File: src/rtl/alu_pkg.sv
// Shared types for the multi-cycle ALU: op codes, FSM states
// and the single-cycle op classifier.
package alu_pkg;

    typedef enum logic [3:0] {
        ALU_ZERO = 4'd0,
        ALU_ADD  = 4'd1,
        ALU_SUB  = 4'd2,
        ALU_SLT  = 4'd3,
        ALU_SLTU = 4'd4,
        ALU_AND  = 4'd5,
        ALU_OR   = 4'd6,
        ALU_XOR  = 4'd7,
        ALU_SLL  = 4'd8,
        ALU_SRL  = 4'd9,
        ALU_SRA  = 4'd10,
        ALU_MUL  = 4'd11
    } alu_op_e;

    typedef enum logic [1:0] {
        IDLE  = 2'd0,
        SHIFT = 2'd1,
        MUL   = 2'd2,
        DONE  = 2'd3
    } alu_state_e;

    function automatic logic is_single_cycle(input alu_op_e op);
        return !(op inside {ALU_SLL, ALU_SRL, ALU_SRA, ALU_MUL});
    endfunction

endpackage

File: src/rtl/alu_comb.sv
// Combinational part of the ALU: ops 0-7, everything else yields 0.
// Ports: op (alu_op_e), x/y operands, res result.
module alu_comb
    import alu_pkg::*;
#(
    parameter int WIDTH = 32
) (
    input  alu_op_e          op,
    input  logic [WIDTH-1:0] x,
    input  logic [WIDTH-1:0] y,
    output logic [WIDTH-1:0] res
);

    always_comb begin
        res = '0;
        case (op)
            ALU_ADD:  res = x + y;
            ALU_SUB:  res = x - y;
            // True signed compare, immune to x-y overflow
            ALU_SLT:  res = {{(WIDTH-1){1'b0}}, $signed(x) < $signed(y)};
            ALU_SLTU: res = {{(WIDTH-1){1'b0}}, x < y};
            ALU_AND:  res = x & y;
            ALU_OR:   res = x | y;
            ALU_XOR:  res = x ^ y;
            default:  res = '0;
        endcase
    end

endmodule

File: src/rtl/alu_mc.sv
// Multi-cycle ALU with valid/ready on both sides. Shifts iterate
// one bit per cycle, MUL is a WIDTH-cycle radix-2 shift-add.
// Ports: clk, rst_n (async, active-low); in_valid/in_ready, op, x, y
// request side; out_valid/out_ready, out, zero result side.
module alu_mc
    import alu_pkg::*;
#(
    parameter int WIDTH = 32
) (
    input  logic             clk,
    input  logic             rst_n,
    input  logic             in_valid,
    output logic             in_ready,
    input  alu_op_e          op,
    input  logic [WIDTH-1:0] x,
    input  logic [WIDTH-1:0] y,
    output logic             out_valid,
    input  logic             out_ready,
    output logic [WIDTH-1:0] out,
    output logic             zero
);

    localparam int SHW = $clog2(WIDTH);

    alu_state_e       r_state;
    alu_op_e          r_op;
    logic [WIDTH-1:0] r_a;
    logic [WIDTH-1:0] r_b;
    logic [WIDTH-1:0] r_acc;
    logic [SHW-1:0]   r_cnt;
    logic [WIDTH-1:0] r_out;
    logic             r_zero;
    logic             r_valid;

    logic [WIDTH-1:0] w_comb;
    logic [SHW-1:0]   w_shamt;
    logic [WIDTH-1:0] w_sh_x;
    logic [WIDTH-1:0] w_sh_r;
    logic [WIDTH-1:0] w_acc_nx;

    function automatic logic [WIDTH-1:0] sh1(
        input alu_op_e          o,
        input logic [WIDTH-1:0] v
    );
        case (o)
            ALU_SLL: return {v[WIDTH-2:0], 1'b0};
            ALU_SRA: return {v[WIDTH-1], v[WIDTH-1:1]};
            default: return {1'b0, v[WIDTH-1:1]};
        endcase
    endfunction

    alu_comb #(.WIDTH(WIDTH)) u_comb (
        .op  (op),
        .x   (x),
        .y   (y),
        .res (w_comb)
    );

    assign w_shamt  = y[SHW-1:0];
    // First shift / multiply step is done in the accept cycle so that
    // the total latency is shamt (resp. WIDTH) cycles.
    assign w_sh_x   = sh1(op, x);
    assign w_sh_r   = sh1(r_op, r_a);
    assign w_acc_nx = r_acc + (r_b[0] ? r_a : '0);

    assign in_ready  = (r_state == IDLE);
    assign out_valid = r_valid;
    assign out       = r_out;
    assign zero      = r_zero;

    always_ff @(posedge clk or negedge rst_n) begin
        if (!rst_n) begin
            r_state <= IDLE;
            r_op    <= ALU_ZERO;
            r_a     <= '0;
            r_b     <= '0;
            r_acc   <= '0;
            r_cnt   <= '0;
            r_out   <= '0;
            r_zero  <= 1'b0;
            r_valid <= 1'b0;
        end else begin
            case (r_state)
                IDLE: if (in_valid) begin
                    r_op <= op;
                    if (is_single_cycle(op)) begin
                        r_out   <= w_comb;
                        r_zero  <= (w_comb == '0);
                        r_valid <= 1'b1;
                        r_state <= DONE;
                    end else if (op == ALU_MUL) begin
                        r_acc   <= y[0] ? x : '0;
                        r_a     <= x << 1;
                        r_b     <= y >> 1;
                        r_cnt   <= SHW'(WIDTH - 1);
                        r_state <= MUL;
                    end else if (w_shamt == '0) begin
                        r_out   <= x;
                        r_zero  <= (x == '0);
                        r_valid <= 1'b1;
                        r_state <= DONE;
                    end else if (w_shamt == SHW'(1)) begin
                        r_out   <= w_sh_x;
                        r_zero  <= (w_sh_x == '0);
                        r_valid <= 1'b1;
                        r_state <= DONE;
                    end else begin
                        r_a     <= w_sh_x;
                        r_cnt   <= w_shamt - SHW'(1);
                        r_state <= SHIFT;
                    end
                end
                SHIFT: begin
                    r_a   <= w_sh_r;
                    r_cnt <= r_cnt - SHW'(1);
                    if (r_cnt == SHW'(1)) begin
                        r_out   <= w_sh_r;
                        r_zero  <= (w_sh_r == '0);
                        r_valid <= 1'b1;
                        r_state <= DONE;
                    end
                end
                MUL: begin
                    r_acc <= w_acc_nx;
                    r_a   <= r_a << 1;
                    r_b   <= r_b >> 1;
                    r_cnt <= r_cnt - SHW'(1);
                    if (r_cnt == SHW'(1)) begin
                        r_out   <= w_acc_nx;
                        r_zero  <= (w_acc_nx == '0);
                        r_valid <= 1'b1;
                        r_state <= DONE;
                    end
                end
                DONE: if (out_ready) begin
                    r_valid <= 1'b0;
                    r_zero  <= 1'b0;
                    r_state <= IDLE;
                end
                default: r_state <= IDLE;
            endcase
        end
    end

endmodule

File: config.mk
export PLATFORM = ihp-sg13g2
export DESIGN_NAME = alu_mc
export DESIGN_NICKNAME = d
export VERILOG_FILES = /design/src/rtl/alu_pkg.sv /design/src/rtl/alu_comb.sv /design/src/rtl/alu_mc.sv
export SDC_FILE = /design/constraint.sdc
export NUM_CORES = 1
export LEC_CHECK = 0
export ABC_AREA = 1
export BUFFER_PORTS_ARGS = -buffer_cell sg13g2_buf_2
export CAP_MARGIN = 20
export CORE_AREA = 22 22 313 229
export DETAILED_ROUTE_END_ITERATION = 16
export DIE_AREA = 0 0 335 251
export GPL_TIMING_DRIVEN = 0
export PLACE_DENSITY_LB_ADDON = 0.15
export REMOVE_ABC_BUFFERS = 1
export SYNTH_ARGS = -nofsm -noshare
export SYNTH_HDL_FRONTEND = slang
export SYNTH_SLANG_ARGS = --single-unit
File: constraint.sdc
create_clock -name clk -period 3.65 [get_ports clk]
set_input_delay 0.1825 -clock clk [delete_from_list [all_inputs] [get_ports clk]]
set_output_delay 0.1825 -clock clk [all_outputs]
set_load 0.05 [all_outputs]
File: ihp-sg13g2_excerpts/config.mk
# From ihp-sg13g2/config.mk (excerpt)
# The design's config.mk overrides what is set with ?=.
export DONT_USE_CELLS += \
sg13g2_lgcp_1 \
sg13g2_sighold \
sg13g2_slgcp_1 \
sg13g2_dfrbp_2
export CORE_MARGIN ?= 17.5
export PLACE_DENSITY ?= 0.65
export MIN_ROUTING_LAYER    ?= Metal2
export MAX_ROUTING_LAYER    ?= Metal5
File: ihp-sg13g2_excerpts/tech.lef
# From ihp-sg13g2/lef/sg13g2_tech.lef (excerpt)
LAYER Metal2
  TYPE ROUTING ;
  DIRECTION VERTICAL ;
  PITCH 0.48 ;
  WIDTH 0.20 ;
END Metal2
LAYER Metal3
  TYPE ROUTING ;
  DIRECTION HORIZONTAL ;
  PITCH 0.42 ;
  WIDTH 0.20 ;
END Metal3
LAYER Metal4
  TYPE ROUTING ;
  DIRECTION VERTICAL ;
  PITCH 0.48 ;
  WIDTH 0.20 ;
END Metal4
LAYER Metal5
  TYPE ROUTING ;
  DIRECTION HORIZONTAL ;
  PITCH 0.42 ;
  WIDTH 0.20 ;
END Metal5
# From ihp-sg13g2/lef/sg13g2_stdcell.lef (excerpt)
SITE CoreSite
  CLASS CORE ;
  SIZE 0.48 BY 3.78 ;
END CoreSite
File: ihp-sg13g2_excerpts/setRC.tcl
# From ihp-sg13g2/setRC.tcl (excerpt)
# kohm/um and pF/um, for estimates until the routed wires are extracted.
set_layer_rc -layer Metal2 -resistance 2.53519E-03 -capacitance 1.69121E-04
set_layer_rc -layer Metal3 -resistance 1.54329E-03 -capacitance 1.82832E-04
set_layer_rc -layer Metal4 -resistance 6.31424E-04 -capacitance 1.66454E-04
set_layer_rc -layer Metal5 -resistance 6.84051E-04 -capacitance 8.57431E-05
set_wire_rc -signal -resistance 2.07259E-03 -capacitance 1.73072E-04
set_wire_rc -clock -resistance 2.48603E-03 -capacitance 1.44812E-04
File: ihp-sg13g2_excerpts/cells.lib
/* An excerpt, not the whole library; the values are those that the flow read. Cells: for some kinds
   of gate, the type with the most instances after synthesis of run 1. It also covers part of the
   worst setup path after synthesis of run 1. Some of that path's arcs have their delay table, in
   full. Other cells, attributes and tables are omitted. */
/* ihp-sg13g2/lib/sg13g2_stdcell_typ_1p20V_25C.lib */
library (sg13g2_stdcell_typ_1p20V_25C) {
  delay_model : table_lookup;
  capacitive_load_unit (1,pf);
  leakage_power_unit : "1pW";
  time_unit : "1ns";
  voltage_unit : "1V";
  input_threshold_pct_fall : 50;
  input_threshold_pct_rise : 50;
  nom_temperature : 25;
  nom_voltage : 1.2;
  output_threshold_pct_fall : 50;
  output_threshold_pct_rise : 50;
  slew_lower_threshold_pct_fall : 20;
  slew_lower_threshold_pct_rise : 20;
  slew_upper_threshold_pct_fall : 80;
  slew_upper_threshold_pct_rise : 80;
  operating_conditions (sg13g2_stdcell_typ_1p20V_25C) {
    process : 1;
    temperature : 25;
    voltage : 1.2;
  }
  lu_table_template (TIMING_DELAY_7x7ds1) {
    variable_1 : input_net_transition;
    variable_2 : total_output_net_capacitance;
  }
  cell (sg13g2_buf_4) {
    area : 14.5152;
    pin (X) {
      direction : "output";
      function : "A";
      timing () {
        related_pin : "A";
        timing_sense : positive_unate;
        timing_type : combinational;
        cell_fall (TIMING_DELAY_7x7ds1) {
          index_1 ("0.0186, 0.0966, 0.174, 0.3294, 0.6408, 1.263, 2.5074");
          index_2 ("0.001, 0.0936, 0.156, 0.2592, 0.432, 0.72, 1.2");
          values ( \
            "0.0624446, 0.126646, 0.162059, 0.219971, 0.3164, 0.47678, 0.744084", \
            "0.0998451, 0.165055, 0.200625, 0.258456, 0.354944, 0.515315, 0.782426", \
            "0.124525, 0.191821, 0.227359, 0.285247, 0.381483, 0.541902, 0.809068", \
            "0.159644, 0.231784, 0.267445, 0.325087, 0.421314, 0.581694, 0.848629", \
            "0.206049, 0.287523, 0.324136, 0.381138, 0.476863, 0.636349, 0.903047", \
            "0.260422, 0.356317, 0.393672, 0.451581, 0.546171, 0.704788, 0.970741", \
            "0.316414, 0.433542, 0.476436, 0.536923, 0.632485, 0.792146, 1.05667" \
          );
        }
      }
    }
    pin (A) {
      direction : "input";
      capacitance : 0.00370215;
      rise_capacitance : 0.0038592;
      fall_capacitance : 0.00354511;
    }
  }
  cell (sg13g2_inv_1) {
    area : 5.4432;
    cell_leakage_power : 63.0032;
    pin (Y) {
      direction : "output";
      function : "!(A)";
    }
    pin (A) {
      direction : "input";
      capacitance : 0.00286745;
      rise_capacitance : 0.0029192;
      fall_capacitance : 0.00281571;
    }
  }
  cell (sg13g2_nand2_1) {
    area : 7.2576;
    cell_leakage_power : 81.2456;
    pin (Y) {
      direction : "output";
      function : "!(A*B)";
    }
    pin (A) {
      direction : "input";
      capacitance : 0.00288593;
      rise_capacitance : 0.00292764;
      fall_capacitance : 0.00284422;
    }
    pin (B) {
      direction : "input";
      capacitance : 0.00297812;
      rise_capacitance : 0.00309603;
      fall_capacitance : 0.0028602;
    }
  }
  cell (sg13g2_nand3_1) {
    area : 9.072;
    pin (Y) {
      direction : "output";
      function : "!(A*B*C)";
      timing () {
        related_pin : "A";
        timing_sense : negative_unate;
        timing_type : combinational;
        cell_fall (TIMING_DELAY_7x7ds1) {
          index_1 ("0.0186, 0.0966, 0.174, 0.3294, 0.6408, 1.263, 2.5074");
          index_2 ("0.001, 0.0234, 0.039, 0.0648, 0.108, 0.18, 0.3");
          values ( \
            "0.0439296, 0.180243, 0.273306, 0.426913, 0.684112, 1.11264, 1.82685", \
            "0.0694206, 0.217081, 0.310674, 0.464647, 0.722055, 1.15111, 1.86538", \
            "0.0856332, 0.252329, 0.347774, 0.502035, 0.759518, 1.18809, 1.90242", \
            "0.108146, 0.311207, 0.416124, 0.575859, 0.834069, 1.2623, 1.97746", \
            "0.140848, 0.401689, 0.527262, 0.708536, 0.98259, 1.41476, 2.12781", \
            "0.187646, 0.531913, 0.692326, 0.915855, 1.23504, 1.70455, 2.43509", \
            "0.254861, 0.712685, 0.926169, 1.21319, 1.61689, 2.17871, 2.99382" \
          );
        }
      }
    }
    pin (A) {
      direction : "input";
      capacitance : 0.00287977;
      rise_capacitance : 0.00291574;
      fall_capacitance : 0.0028438;
    }
    pin (B) {
      direction : "input";
      capacitance : 0.00300949;
      rise_capacitance : 0.00311491;
      fall_capacitance : 0.00290407;
    }
    pin (C) {
      direction : "input";
      capacitance : 0.00297917;
      rise_capacitance : 0.00310025;
      fall_capacitance : 0.00285809;
    }
  }
  cell (sg13g2_nor2_1) {
    area : 7.2576;
    cell_leakage_power : 82.9235;
    pin (Y) {
      direction : "output";
      function : "!(A+B)";
    }
    pin (A) {
      direction : "input";
      capacitance : 0.00304068;
      rise_capacitance : 0.00301218;
      fall_capacitance : 0.00306918;
    }
    pin (B) {
      direction : "input";
      capacitance : 0.00291906;
      rise_capacitance : 0.00299277;
      fall_capacitance : 0.00284534;
    }
  }
}
* Yosys cells after proc, flatten, opt, wreduce, memory -nomap -nowiden
Index checks and enable logic that the tools add are counted.
** Storage, ports and cells
- Register bits after elaboration :: 141
- Bits in latches :: 0
- Memory bits (writable) :: 0
- ROM bits :: 0
- Input port bits :: 72
- Memories kept :: 0
** Operators by class
- Add/sub/neg operators :: 5
- Multiply operators :: 0
- Div/mod/pow operators :: 0
- $lt $le $gt $ge :: 2
- Equal/unequal tests :: 29
- Shifts and indexed selects :: 0
- Mux-type cells :: 57
- Bitwise logic cells :: 3
- Reductions and logical operators :: 20
** Operators by type and width (number)
- two-way mux 32 bit :: 20
- case mux 32 bit (2 select lines) :: 4
- case mux 32 bit (7 select lines) :: 1
- case mux 32 bit (3 select lines) :: 2
- logical NOT 32 bit :: 5
- adder 32 bit :: 2
- less-than comparator 32 bit :: 2
- bitwise AND 32 bit :: 1
- OR 32 bit :: 1
- subtractor 32 bit :: 1
- bitwise XOR 32 bit :: 1
- two-way mux 5 bit :: 5
- equality test 4 bit, second input constant :: 6
- equality test 4 x 3 -> 1 bit, second input constant :: 4
- AND reduction 5 bit :: 3
- two-way mux 1 bit :: 14
- two-way mux 2 bit :: 7
- AND reduction 6 bit :: 2
- equality test 5 x 1 -> 1 bit, second input constant :: 2
- case mux 5 bit (2 select lines) :: 1
- subtractor 5 x 1 -> 5 bit, second input constant :: 2
- inequality test 3 bit, second input constant :: 3
- equality test 4 x 2 -> 1 bit, second input constant :: 2
- inequality test 2 bit, second input constant :: 4
- other kinds (17) :: 21

* Logic depth before layout (Yosys ltp)
Gate-level depths: netlist of run 1.
- Depth after elaboration :: 9
- Gate-level depth with buffers :: 45
- Depth with buffers taken out :: 44

* By module
Synthesis of run 1 repeated with hierarchy kept, for this count alone.
** Second synthesis, totals
- Cell total of the unflattened synthesis :: 2233
- Area, all modules :: 24788.4 µm²
** By module, submodules not included
- alu_mc :: times used 1, cells each 1564, area each 18966.5 µm², seq. area each 6858.4 µm²
- alu_comb :: times used 1, cells each 669, area each 5822.0 µm², seq. area each 0.0 µm²

* Least setup slack after synthesis of run 1
No wires, ideal clock.
- Path type :: reg2reg
- Start :: register r_a[0]
- End :: register r_zero (netlist: zero)
- Arrival time :: 2585 ps
- Slack :: 942 ps
- Cell stages (with the launch flop) :: 38
- Clock period less this slack :: 2708 ps
- Path through :: dfrbpq_1 > nand3_1 > buf_4 > o21ai_1 > nand2_2 > nand2_2 > nand2_2 > a21oi_2 > nand2_2 > a21oi_2 > nand2_1 > nand2_2 > nand2_2 > nand2_2 > nand2_1 > nand2_2 > nand3_1 > nand2_2 > [... 2 more ...] > nand2_2 > nand2_2 > nand2_1 > nand2_2 > nand3_1 > nand2_2 > nand3_1 > nand2_2 > nand3_1 > nand2_2 > nand3_1 > nand2_2 > nand3_1 > nand2_2 > nand3_1 > nand2_2 > a21oi_1 > a21oi_2
** Between the ends
- Word-level cells in the longest chain between the ends :: 5
** RTL lines
- from (decl) :: line alu_mc.sv:27 : logic [WIDTH-1:0] r_a;
- from (signal assigned) :: line alu_mc.sv:93 : r_a <= x << 1;
- from (signal assigned) :: line alu_mc.sv:108 : r_a <= w_sh_x;
- from (signal assigned) :: line alu_mc.sv:114 : r_a <= w_sh_r;
- two-way mux 32 bit :: line alu_mc.sv:64 : assign w_acc_nx = r_acc + (r_b[0] ? r_a : '0);
- adder 32 bit :: line alu_mc.sv:64
- logical NOT 32 bit :: line alu_mc.sv:130 : r_zero <= (w_acc_nx == '0);
- two-way mux 1 bit :: line alu_mc.sv:128 : if (r_cnt == SHW'(1)) begin
- case mux 1 bit (4 select lines) * :: line alu_mc.sv:83 : case (r_state)
- to (signal assigned) :: line alu_mc.sv:88 : r_zero <= (w_comb == '0);
- to (signal assigned) :: line alu_mc.sv:99 : r_zero <= (x == '0);
- to (signal assigned) :: line alu_mc.sv:130
- to (decl) :: line alu_mc.sv:32 : logic r_zero;
Every way passes the cells marked *; elsewhere a longest branch is shown, timed or not. The select of a mux whose other input is x is not followed.
A chain may end at the register's enable or synchronous reset.

* Worst setup path in the final report of run 1
- Start :: input port op[1]
- End :: register r_zero (netlist: zero)
** Between the ends
- Word-level cells in the longest chain between the ends :: 9
** RTL lines
- from (decl) :: line alu_mc.sv:14 : input alu_op_e op,
- equality test 4 bit :: line alu_pkg.sv:28, alu_mc.sv:45
- case mux 32 bit (2 select lines) :: line alu_mc.sv:45 : case (o)
- logical NOT 32 bit :: line alu_mc.sv:104 : r_zero <= (w_sh_x == '0);
- two-way mux 1 bit :: line alu_mc.sv:102 : end else if (w_shamt == SHW'(1)) begin
- two-way mux 1 bit :: line alu_mc.sv:97 : end else if (w_shamt == '0) begin
- two-way mux 1 bit :: line alu_mc.sv:91 : end else if (op == ALU_MUL) begin
- two-way mux 1 bit :: line alu_mc.sv:86 : if (is_single_cycle(op)) begin
- two-way mux 1 bit :: line alu_mc.sv:84 : IDLE: if (in_valid) begin
- case mux 1 bit (4 select lines) :: line alu_mc.sv:83
- to (signal assigned) :: line alu_mc.sv:88
- to (signal assigned) :: line alu_mc.sv:99
- to (signal assigned) :: line alu_mc.sv:104
Several ways; a longest one is shown, not always the timed one. The select of a mux whose other input is x is not followed.

* Use of the excerpt's cells after synthesis of run 1
** Instances and area
- nand2_1 :: number 330, total area 2395.0 µm²
- inv_1 :: number 289, total area 1573.1 µm²
- nor2_1 :: number 274, total area 1988.6 µm²
- nand3_1 :: number 102, total area 925.3 µm²
- buf_4 :: number 4, total area 58.1 µm²
- types not in the excerpt (31) :: number 1334, total area 19526.8 µm²
- total :: number 2333, total area 26466.8 µm²

* Slew, load and delay along the worst setup path after synthesis of run 1
No wires, ideal clock.
** Launch
- Path type :: reg2reg
- Launch clock arrival :: 0.0000 ns
** Arcs
- dfrbpq_1 :: timing arc CLK to Q, edges rise to rise, slew at the input 0.0000 ns, load capacitance 0.0124 pF, arc delay 0.1806 ns
- nand3_1 :: timing arc B to Y, edges rise to fall, slew at the input 0.0611 ns, load capacitance 0.0036 pF, arc delay 0.0834 ns
- buf_4 :: timing arc A to X, edges fall to fall, slew at the input 0.0606 ns, load capacitance 0.0146 pF, arc delay 0.0921 ns
- o21ai_1 :: timing arc A1 to Y, edges fall to rise, slew at the input 0.0277 ns, load capacitance 0.0109 pF, arc delay 0.1397 ns
- nand2_2 :: timing arc A to Y, edges rise to fall, slew at the input 0.1440 ns, load capacitance 0.0055 pF, arc delay 0.0692 ns
- nand2_2 :: timing arc A to Y, edges fall to rise, slew at the input 0.0503 ns, load capacitance 0.0108 pF, arc delay 0.0442 ns
- nand2_2 :: timing arc A to Y, edges rise to fall, slew at the input 0.0484 ns, load capacitance 0.0087 pF, arc delay 0.0540 ns
- a21oi_2 :: timing arc A1 to Y, edges fall to rise, slew at the input 0.0492 ns, load capacitance 0.0109 pF, arc delay 0.0824 ns
- nand2_2 :: timing arc A to Y, edges rise to fall, slew at the input 0.0777 ns, load capacitance 0.0087 pF, arc delay 0.0632 ns
- a21oi_2 :: timing arc A1 to Y, edges fall to rise, slew at the input 0.0484 ns, load capacitance 0.0081 pF, arc delay 0.0737 ns
- nand2_1 :: timing arc A to Y, edges rise to fall, slew at the input 0.0670 ns, load capacitance 0.0055 pF, arc delay 0.0655 ns
- nand2_2 :: timing arc A to Y, edges fall to rise, slew at the input 0.0517 ns, load capacitance 0.0166 pF, arc delay 0.0543 ns
- [... 14 more ...]
- nand3_1 :: timing arc A to Y, edges rise to fall, slew at the input 0.0371 ns, load capacitance 0.0084 pF, arc delay 0.0956 ns
- nand2_2 :: timing arc A to Y, edges fall to rise, slew at the input 0.1029 ns, load capacitance 0.0058 pF, arc delay 0.0495 ns
- nand3_1 :: timing arc A to Y, edges rise to fall, slew at the input 0.0386 ns, load capacitance 0.0084 pF, arc delay 0.0962 ns
- nand2_2 :: timing arc A to Y, edges fall to rise, slew at the input 0.1029 ns, load capacitance 0.0059 pF, arc delay 0.0496 ns
- nand3_1 :: timing arc A to Y, edges rise to fall, slew at the input 0.0387 ns, load capacitance 0.0084 pF, arc delay 0.0965 ns
- nand2_2 :: timing arc A to Y, edges fall to rise, slew at the input 0.1032 ns, load capacitance 0.0059 pF, arc delay 0.0496 ns
- nand3_1 :: timing arc A to Y, edges rise to fall, slew at the input 0.0387 ns, load capacitance 0.0077 pF, arc delay 0.0924 ns
- nand2_2 :: timing arc A to Y, edges fall to rise, slew at the input 0.0982 ns, load capacitance 0.0086 pF, arc delay 0.0542 ns
- nand3_1 :: timing arc A to Y, edges rise to fall, slew at the input 0.0429 ns, load capacitance 0.0084 pF, arc delay 0.0979 ns
- nand2_2 :: timing arc B to Y, edges fall to rise, slew at the input 0.1008 ns, load capacitance 0.0030 pF, arc delay 0.0532 ns
- a21oi_1 :: timing arc A1 to Y, edges rise to fall, slew at the input 0.0358 ns, load capacitance 0.0060 pF, arc delay 0.0676 ns
- a21oi_2 :: timing arc A2 to Y, edges fall to rise, slew at the input 0.0606 ns, load capacitance 0.0014 pF, arc delay 0.0670 ns
** End of the path
- Arrival time :: 2.5854 ns
- Required time :: 3.5273 ns
- Slack :: 0.9419 ns

==> results.yml, run 1 <==
setup_path:
  required_ns: 3.84
  max_stage_delay_ns: 0.25
  endpoint_kind: "flop"
  worst_path_most_repeated_cell: "nor2_1"
  cp_slowest_cell: "buf_1"
  worst_path_dominant_cell_family: "simple AND/OR/NAND/NOR gates"
  crit_path_start_kind: "input pin"
  r2r_cells: 30
  cp_max_fo: 8
  cp.depth: 39
  path_class: "in -> reg"
  cp_data_arrival_time_ns: 3.70
  path_buf_inv: 6
detailed_routing:
  vias_per_cell: 6.58
  postRouteAntennaNets: 0
  drcViolationCount: 0
  vias: 16800
  dr.pass1.iters: 5
  routedWlPerCell_um: 30.9
  drtIter0Drc: 1272
  routed_wl_mm: 78.9
synthesis:
  synth_top_area_share_pct: 25.9
  yosys-top-cells-area: "dfrbpq_1 (26%), nand2_1 (9.0%), a21oi_1 (8.4%)"
  synth_common_cells: "nand2_1 (330), inv_1 (289), nor2_1 (274)"
  post-synth-top-count-cell: "nand2_1"
  ys_seq_area_share_pct: 25.9
  synth_ff_type: "dfrbpq_1"
  syn_area_um2: 26500
  synth_cell_types: 36
  yosys.area.top_type: "dfrbpq_1"
  avgSynthCellArea_um2: 11.3
  yosys_warnings: 1
  ys_ff_latch: 140
  syn-instance-count: 2333
timing:
  period_share_pct: 96.3
  min_period_ns: 3.52
  final.setup.worst_slack_ns: 0.134
  worst_pin_slew_ns: 0.392
  rsz0062_at_grt: "true"
  final_max_slew_viol_count: 0
  finClkSkew_ns: 0.0213
  hold_viol: 0
  fmax_mhz: 284
  setup_viol: 0
  maxSlewHeadroom_pct: 84.4
  drv_fanout: 1
clocking:
  h-tree-depth: 5
  clockBufferDepth: 3
  postCtsHoldBufs: 0
  clock_latency_ns: 0.31
  numCtsBuffers: 49
  cts.clk_slew.worst_paths_ns: 0.02
  cts_tree: "built"
  ctsRootBufferMaster: "buf_16"
  cts_sinks: 140
placement:
  io_buffers: 106
  dp_hpwl_mm: 63.6
  dp_worst_setup_slack_ns: -0.642
  gp_congestion: 0.485
  dpl_cell_area_um2: 26700
floorplan:
  die_h_um: 251
  dieArea_um2: 84100
  die_w_um: 335
  ios: 107
  num_tap_cells: 0
  coreArea_um2: 59400
  rows: 54
  start_util_pct: 44.6
cells_and_area:
  fin_area_um2: 29200
  drive_above_1_share_pct: 13.7
  antenna_cells: 0
  area_growth_syn_to_layout_pct: 10.2
  layout.nets: 2613
power_and_ir_drop:
  irDropWorstVdd_uv: 21700
  p_sw_mw: 4.71
  combPwrFrac_pct: 46.3
  leakage_nw: 2020
  netSwitchingFraction_pct: 40.6
  p_total_mw: 11.6
  powerDensity_nw_per_um2: 398
  p_clk_share_pct: 23.1
  p_int_mw: 6.89
  seq_power_share_pct: 30.5
global_route:
  grt_max_degree: 17
  grt_use_total_pct: 12.2
  grt_pass1_vias: 16600
  overflow: 0
  grt_antenna_before_repair: 0
  grt_pass1_wl_mm: 117
hold_path:
  hold_path_class: "in -> reg"
  min_path_cells: 3
status:
  status: "finished, violations left"
  violations: "fanout limit"
run:
  drv_cap: 0
## layout by cell type (no fill, tap or decap), types with 36 or more instances in the layout
| cell type | count |
|---|---|
| nor3_1 | 56 |
| a21oi_1 | 244 |
| o21ai_1 | 234 |
| dfrbpq_1 | 139 |
| nor2_1 | 272 |
| nand2_2 | 114 |
| nand2_1 | 327 |
| buf_2 | 110 |
| buf_16 | 49 |
| inv_1 | 298 |
| a22oi_1 | 91 |
| nor4_1 | 36 |
| nand3_1 | 102 |
| buf_1 | 208 |
## cells by family after synthesis
logic type,after synthesis,share of synthesized area (%)
simple gates,1029,32.7
compound gates,620,22.7
buf+inv,490,15.6
flops,140,25.9
xor+xnor,45,2.47
mux,9,0.617
## area by class of cell
cell class / count / area, um^2
fill: 3786 / 30200
multi-input combinational: 1703 / 15500
sequential: 140 / 6860
timing repair buffer: 323 / 2580
clock buffer: 49 / 2220
inverter: 324 / 1910
clock inverter: 12 / 65.3
## final timing paths
kind	startpoint	to	slack, ns
max in group asynchronous	rst_n	r_a[20]$_DFFE_PN0P_	2.38
max	op[1]	zero$_DFFE_PN0P_	0.13
min	op[1]	r_op[1]$_DFFE_PN0P_	0.12
min reg2reg	r_b[24]$_DFFE_PN0P_	r_b[24]$_DFFE_PN0P_	0.29
min in group asynchronous	rst_n	r_acc[29]$_DFFE_PN0P_	0.52
max reg2reg	r_b[0]$_DFFE_PN0P_	zero$_DFFE_PN0P_	0.16
## worst min-delay path, delay by kind of cell
kind,cells,cell delay [ns]
compound gates,1,0.06
buf+inv,2,0.15
## flip-flops by register name, indices dropped and copies added (netlist names)
| signal | cells |
|---|---|
| r_a | 32 |
| r_acc | 32 |
| r_cnt | 5 |
| r_b | 31 |
| r_op | 4 |
| out_valid | 1 |
| out | 32 |
| zero | 1 |
| r_state | 2 |
## repair_timing
| action | 4_1_cts | 5_1_grt |
|---|---|---|
| endpoints found under the setup margin | 28 | 8 |
| pin swaps | 4 | 9 |
| hold endpoints to repair | 0 | 0 |
| resized for setup | 13 | 11 |
| setup buffers | 5 | 10 |
## power by group through the flow
| stage | Combinational, mW | Sequential, mW | Clock [mW] |
|---|---|---|---|
| 6_report | 5.38 | 3.54 | 2.69 |
| 5_1_grt | 5.91 | 3.59 | 2.78 |
| 4_1_cts | 5.25 | 3.54 | 2.70 |
| 3_5_place_dp | 5.19 | 3.54 | 0 |
| 3_3_place_gp | 5.02 | 3.57 | 0 |
| 2_1_floorplan | 3.30 | 3.77 | 0 |
## through the flow
stage / std cells / hold slack (ns) / util [%] / TNS, ns
4_1_cts: 2542 / 0.0806 / 49.0 / 0
2_1_floorplan: 2167 / 0.266 / - / -65.85
3_3_place_gp: 2273 / 0.278 / 42.5 / -542.26
5_1_grt: 2551 / 0.0576 / 49.1 / -0.104
3_5_place_dp: 2480 / 0.283 / 45.0 / -5.39
6_report: 2551 / 0.119 / 49.1 / 0
## per-layer routing
metal | GRT usage, % | vias to the layer above | wire length, um
Metal1 | - | 8189 | -
Metal2 | 28.1 | 7860 | 36300
Metal3 | 20.8 | 733 | 37100
Metal4 | 0.784 | 10 | 5320
Metal5 | 0.0446 | - | 105
Power figures use the tool's default switching activity.
==> run 2, diff against run 1 <==
RECOVER_POWER = 25   (was not set)
==> results.yml, run 2 (synthesized netlist as in run 1, its figures left out) <==
status:
  status: "finished, violations left"
  violations: "fanout limit"
timing:
  finClkSkew_ns: 0.0207
  hold_viol: 0
  drv_fanout: 1
  rsz0062_at_grt: "true"
  setup_viol: 0
  min_period_ns: 3.49
  final_max_slew_viol_count: 0
  fmax_mhz: 286
  timing.hold.ws_ns: 0.115
  finalSetupTns_ns: 0
  maxSlewHeadroom_pct: 84.6
  period_share_pct: 95.7
  worst_pin_slew_ns: 0.385
power_and_ir_drop:
  netSwitchingFraction_pct: 40.7
  leakage_nw: 2020
  powerDensity_nw_per_um2: 397
  combPwrFrac_pct: 46.2
  p_clk_share_pct: 23.2
  seq_power_share_pct: 30.6
  irDropWorstVdd_uv: 21500
  p_total_mw: 11.6
  p_sw_mw: 4.70
  p_int_mw: 6.86
setup_path:
  path_class: "reg -> reg"
  required_ns: 3.84
  endpoint_kind: "flop"
  cp_max_fo: 8
  crit_path_start_kind: "flop"
  r2r_slack_ns: 0.16
  r2r_start: "r_b[0]$_DFFE_PN0P_"
  worst_path_most_repeated_cell: "nand3_1"
  cp_slowest_cell: "nand4_1"
  critPathLaunch: "r_b[0]$_DFFE_PN0P_"
  crit_chain: "buf_4 > nand3_1 > o21ai_1 > buf_1 > buf_1 > buf_1 > xor2_1 > nor4_1 > nand2_1 > nor4_1 > nand4_1 > nor3_1 > nand3_1 > nor2b_1 > nand4_1 > nor3_2 > nand3_1 > nor2_1 > nand3_1 > nor2_1 > nand3_1 > nor3_2 > a21oi_2 > a21oi_2"
  cp_data_arrival_time_ns: 3.68
  max_stage_delay_ns: 0.26
cells_and_area:
  multi_input_area_um2: 15500
  seq_area_um2: 6860
  layout.nets: 2613
  antenna_cells: 0
  area_growth_syn_to_layout_pct: 10.0
  fillers: 3797
  drive_above_1_share_pct: 12.6
  mostFrequentLayoutCells: "nand2_1 (327), inv_1 (298), nor2_1 (272), a21oi_1 (244), buf_1 (237)"
  final_common_cell: "nand2_1"
  fin_area_um2: 29100
  final_util_pct: 49.1
clocking:
  cts_sinks: 140
  cts.clk_slew.worst_paths_ns: 0.02
  h-tree-depth: 5
  ctsRootBufferMaster: "buf_16"
  cts_tree: "built"
  postCtsHoldBufs: 0
  clock_latency_ns: 0.31
  clockBufferDepth: 3
  numCtsBuffers: 49
hold_path:
  hold_path_class: "in -> reg"
  worstHoldStart: "op[1]"
global_route:
  grt_pass1_vias: 16600
  grt_use_total_pct: 12.2
  grt_max_degree: 17
  grt_pass1_wl_mm: 117
  overflow: 0
  grt_antenna_before_repair: 0
floorplan:
  ios: 107
  coreArea_um2: 59400
  die_w_um: 335
  rows: 54
  start_util_pct: 44.6
  die_h_um: 251
  num_tap_cells: 0
  dieArea_um2: 84100
placement:
  dp_hpwl_mm: 63.6
  gp_congestion: 0.485
  io_buffers: 106
  dpl_cell_area_um2: 26700
detailed_routing:
  vias_per_cell: 6.58
  drcViolationCount: 0
  postRouteAntennaNets: 0
  vias: 16800
  dr.pass1.iters: 5
  routed_wl_mm: 78.9
  routedWlPerCell_um: 30.9
  drtIter0Drc: 1289
run:
  drv_cap: 0
==> run 2: repair_timing <==
item / in CTS / in global routing
setup buffers: 5 / 10
pin swaps: 4 / 9
setup endpoints to repair: 28 / 8
gates resized for setup: 13 / 11
==> run 2: stage by stage <==
stage	setup slack (ns)	std cells
2_1_floorplan	-1.45	2167
3_3_place_gp	-6.05	2273
3_5_place_dp	-0.642	2480
4_1_cts	0.0106	2542
5_1_grt	-0.104	2551
6_report	0.158	2551
==> run 2: critical path, delay by kind of cell (launching register included) <==
kind                   cells  cell delay, ns
AO/OA/AOI/OAI              3            0.36
XOR/XNOR                   1            0.09
buffers and inverters      4            0.36
flip-flops                 1            0.20
AND/OR/NAND/NOR           16            2.37
==> run 2: final cells by class <==
class                   instances  share of cell area [%]
multi-input cells            1703                    53.3
flip-flops and latches        140                    23.6
clock inverters                12                   0.224
repair buffers                323                    8.68
inverters                     324                    6.57
clock buffers                  49                    7.63
==> run 2: power by group through the flow <==
stage | Clock [mW] | Combinational [mW] | Sequential, mW
2_1_floorplan | 0 | 3.30 | 3.77
3_3_place_gp | 0 | 5.02 | 3.57
3_5_place_dp | 0 | 5.19 | 3.54
4_1_cts | 2.70 | 5.25 | 3.54
5_1_grt | 2.78 | 5.88 | 3.59
6_report | 2.69 | 5.34 | 3.54
==> run 2: final timing paths <==
path | to | depth (start not counted)
worst max-delay path | zero$_DFFE_PN0P_ | 24
worst min-delay path | r_op[1]$_DFFE_PN0P_ | 3
worst max register to register | zero$_DFFE_PN0P_ | 24
worst min register to register | out[26]$_DFFE_PN0P_ | 2
max in group asynchronous | r_a[20]$_DFFE_PN0P_ | 5
min in group asynchronous | r_acc[29]$_DFFE_PN0P_ | 3
==> run 2: layer usage <==
layer	routed length (um)	GRT usage (%)	up-vias
Metal1	-	-	8185
Metal2	36400	28.1	7866
Metal3	37000	20.8	715
Metal4	5260	0.784	18
Metal5	199	0.0446	-
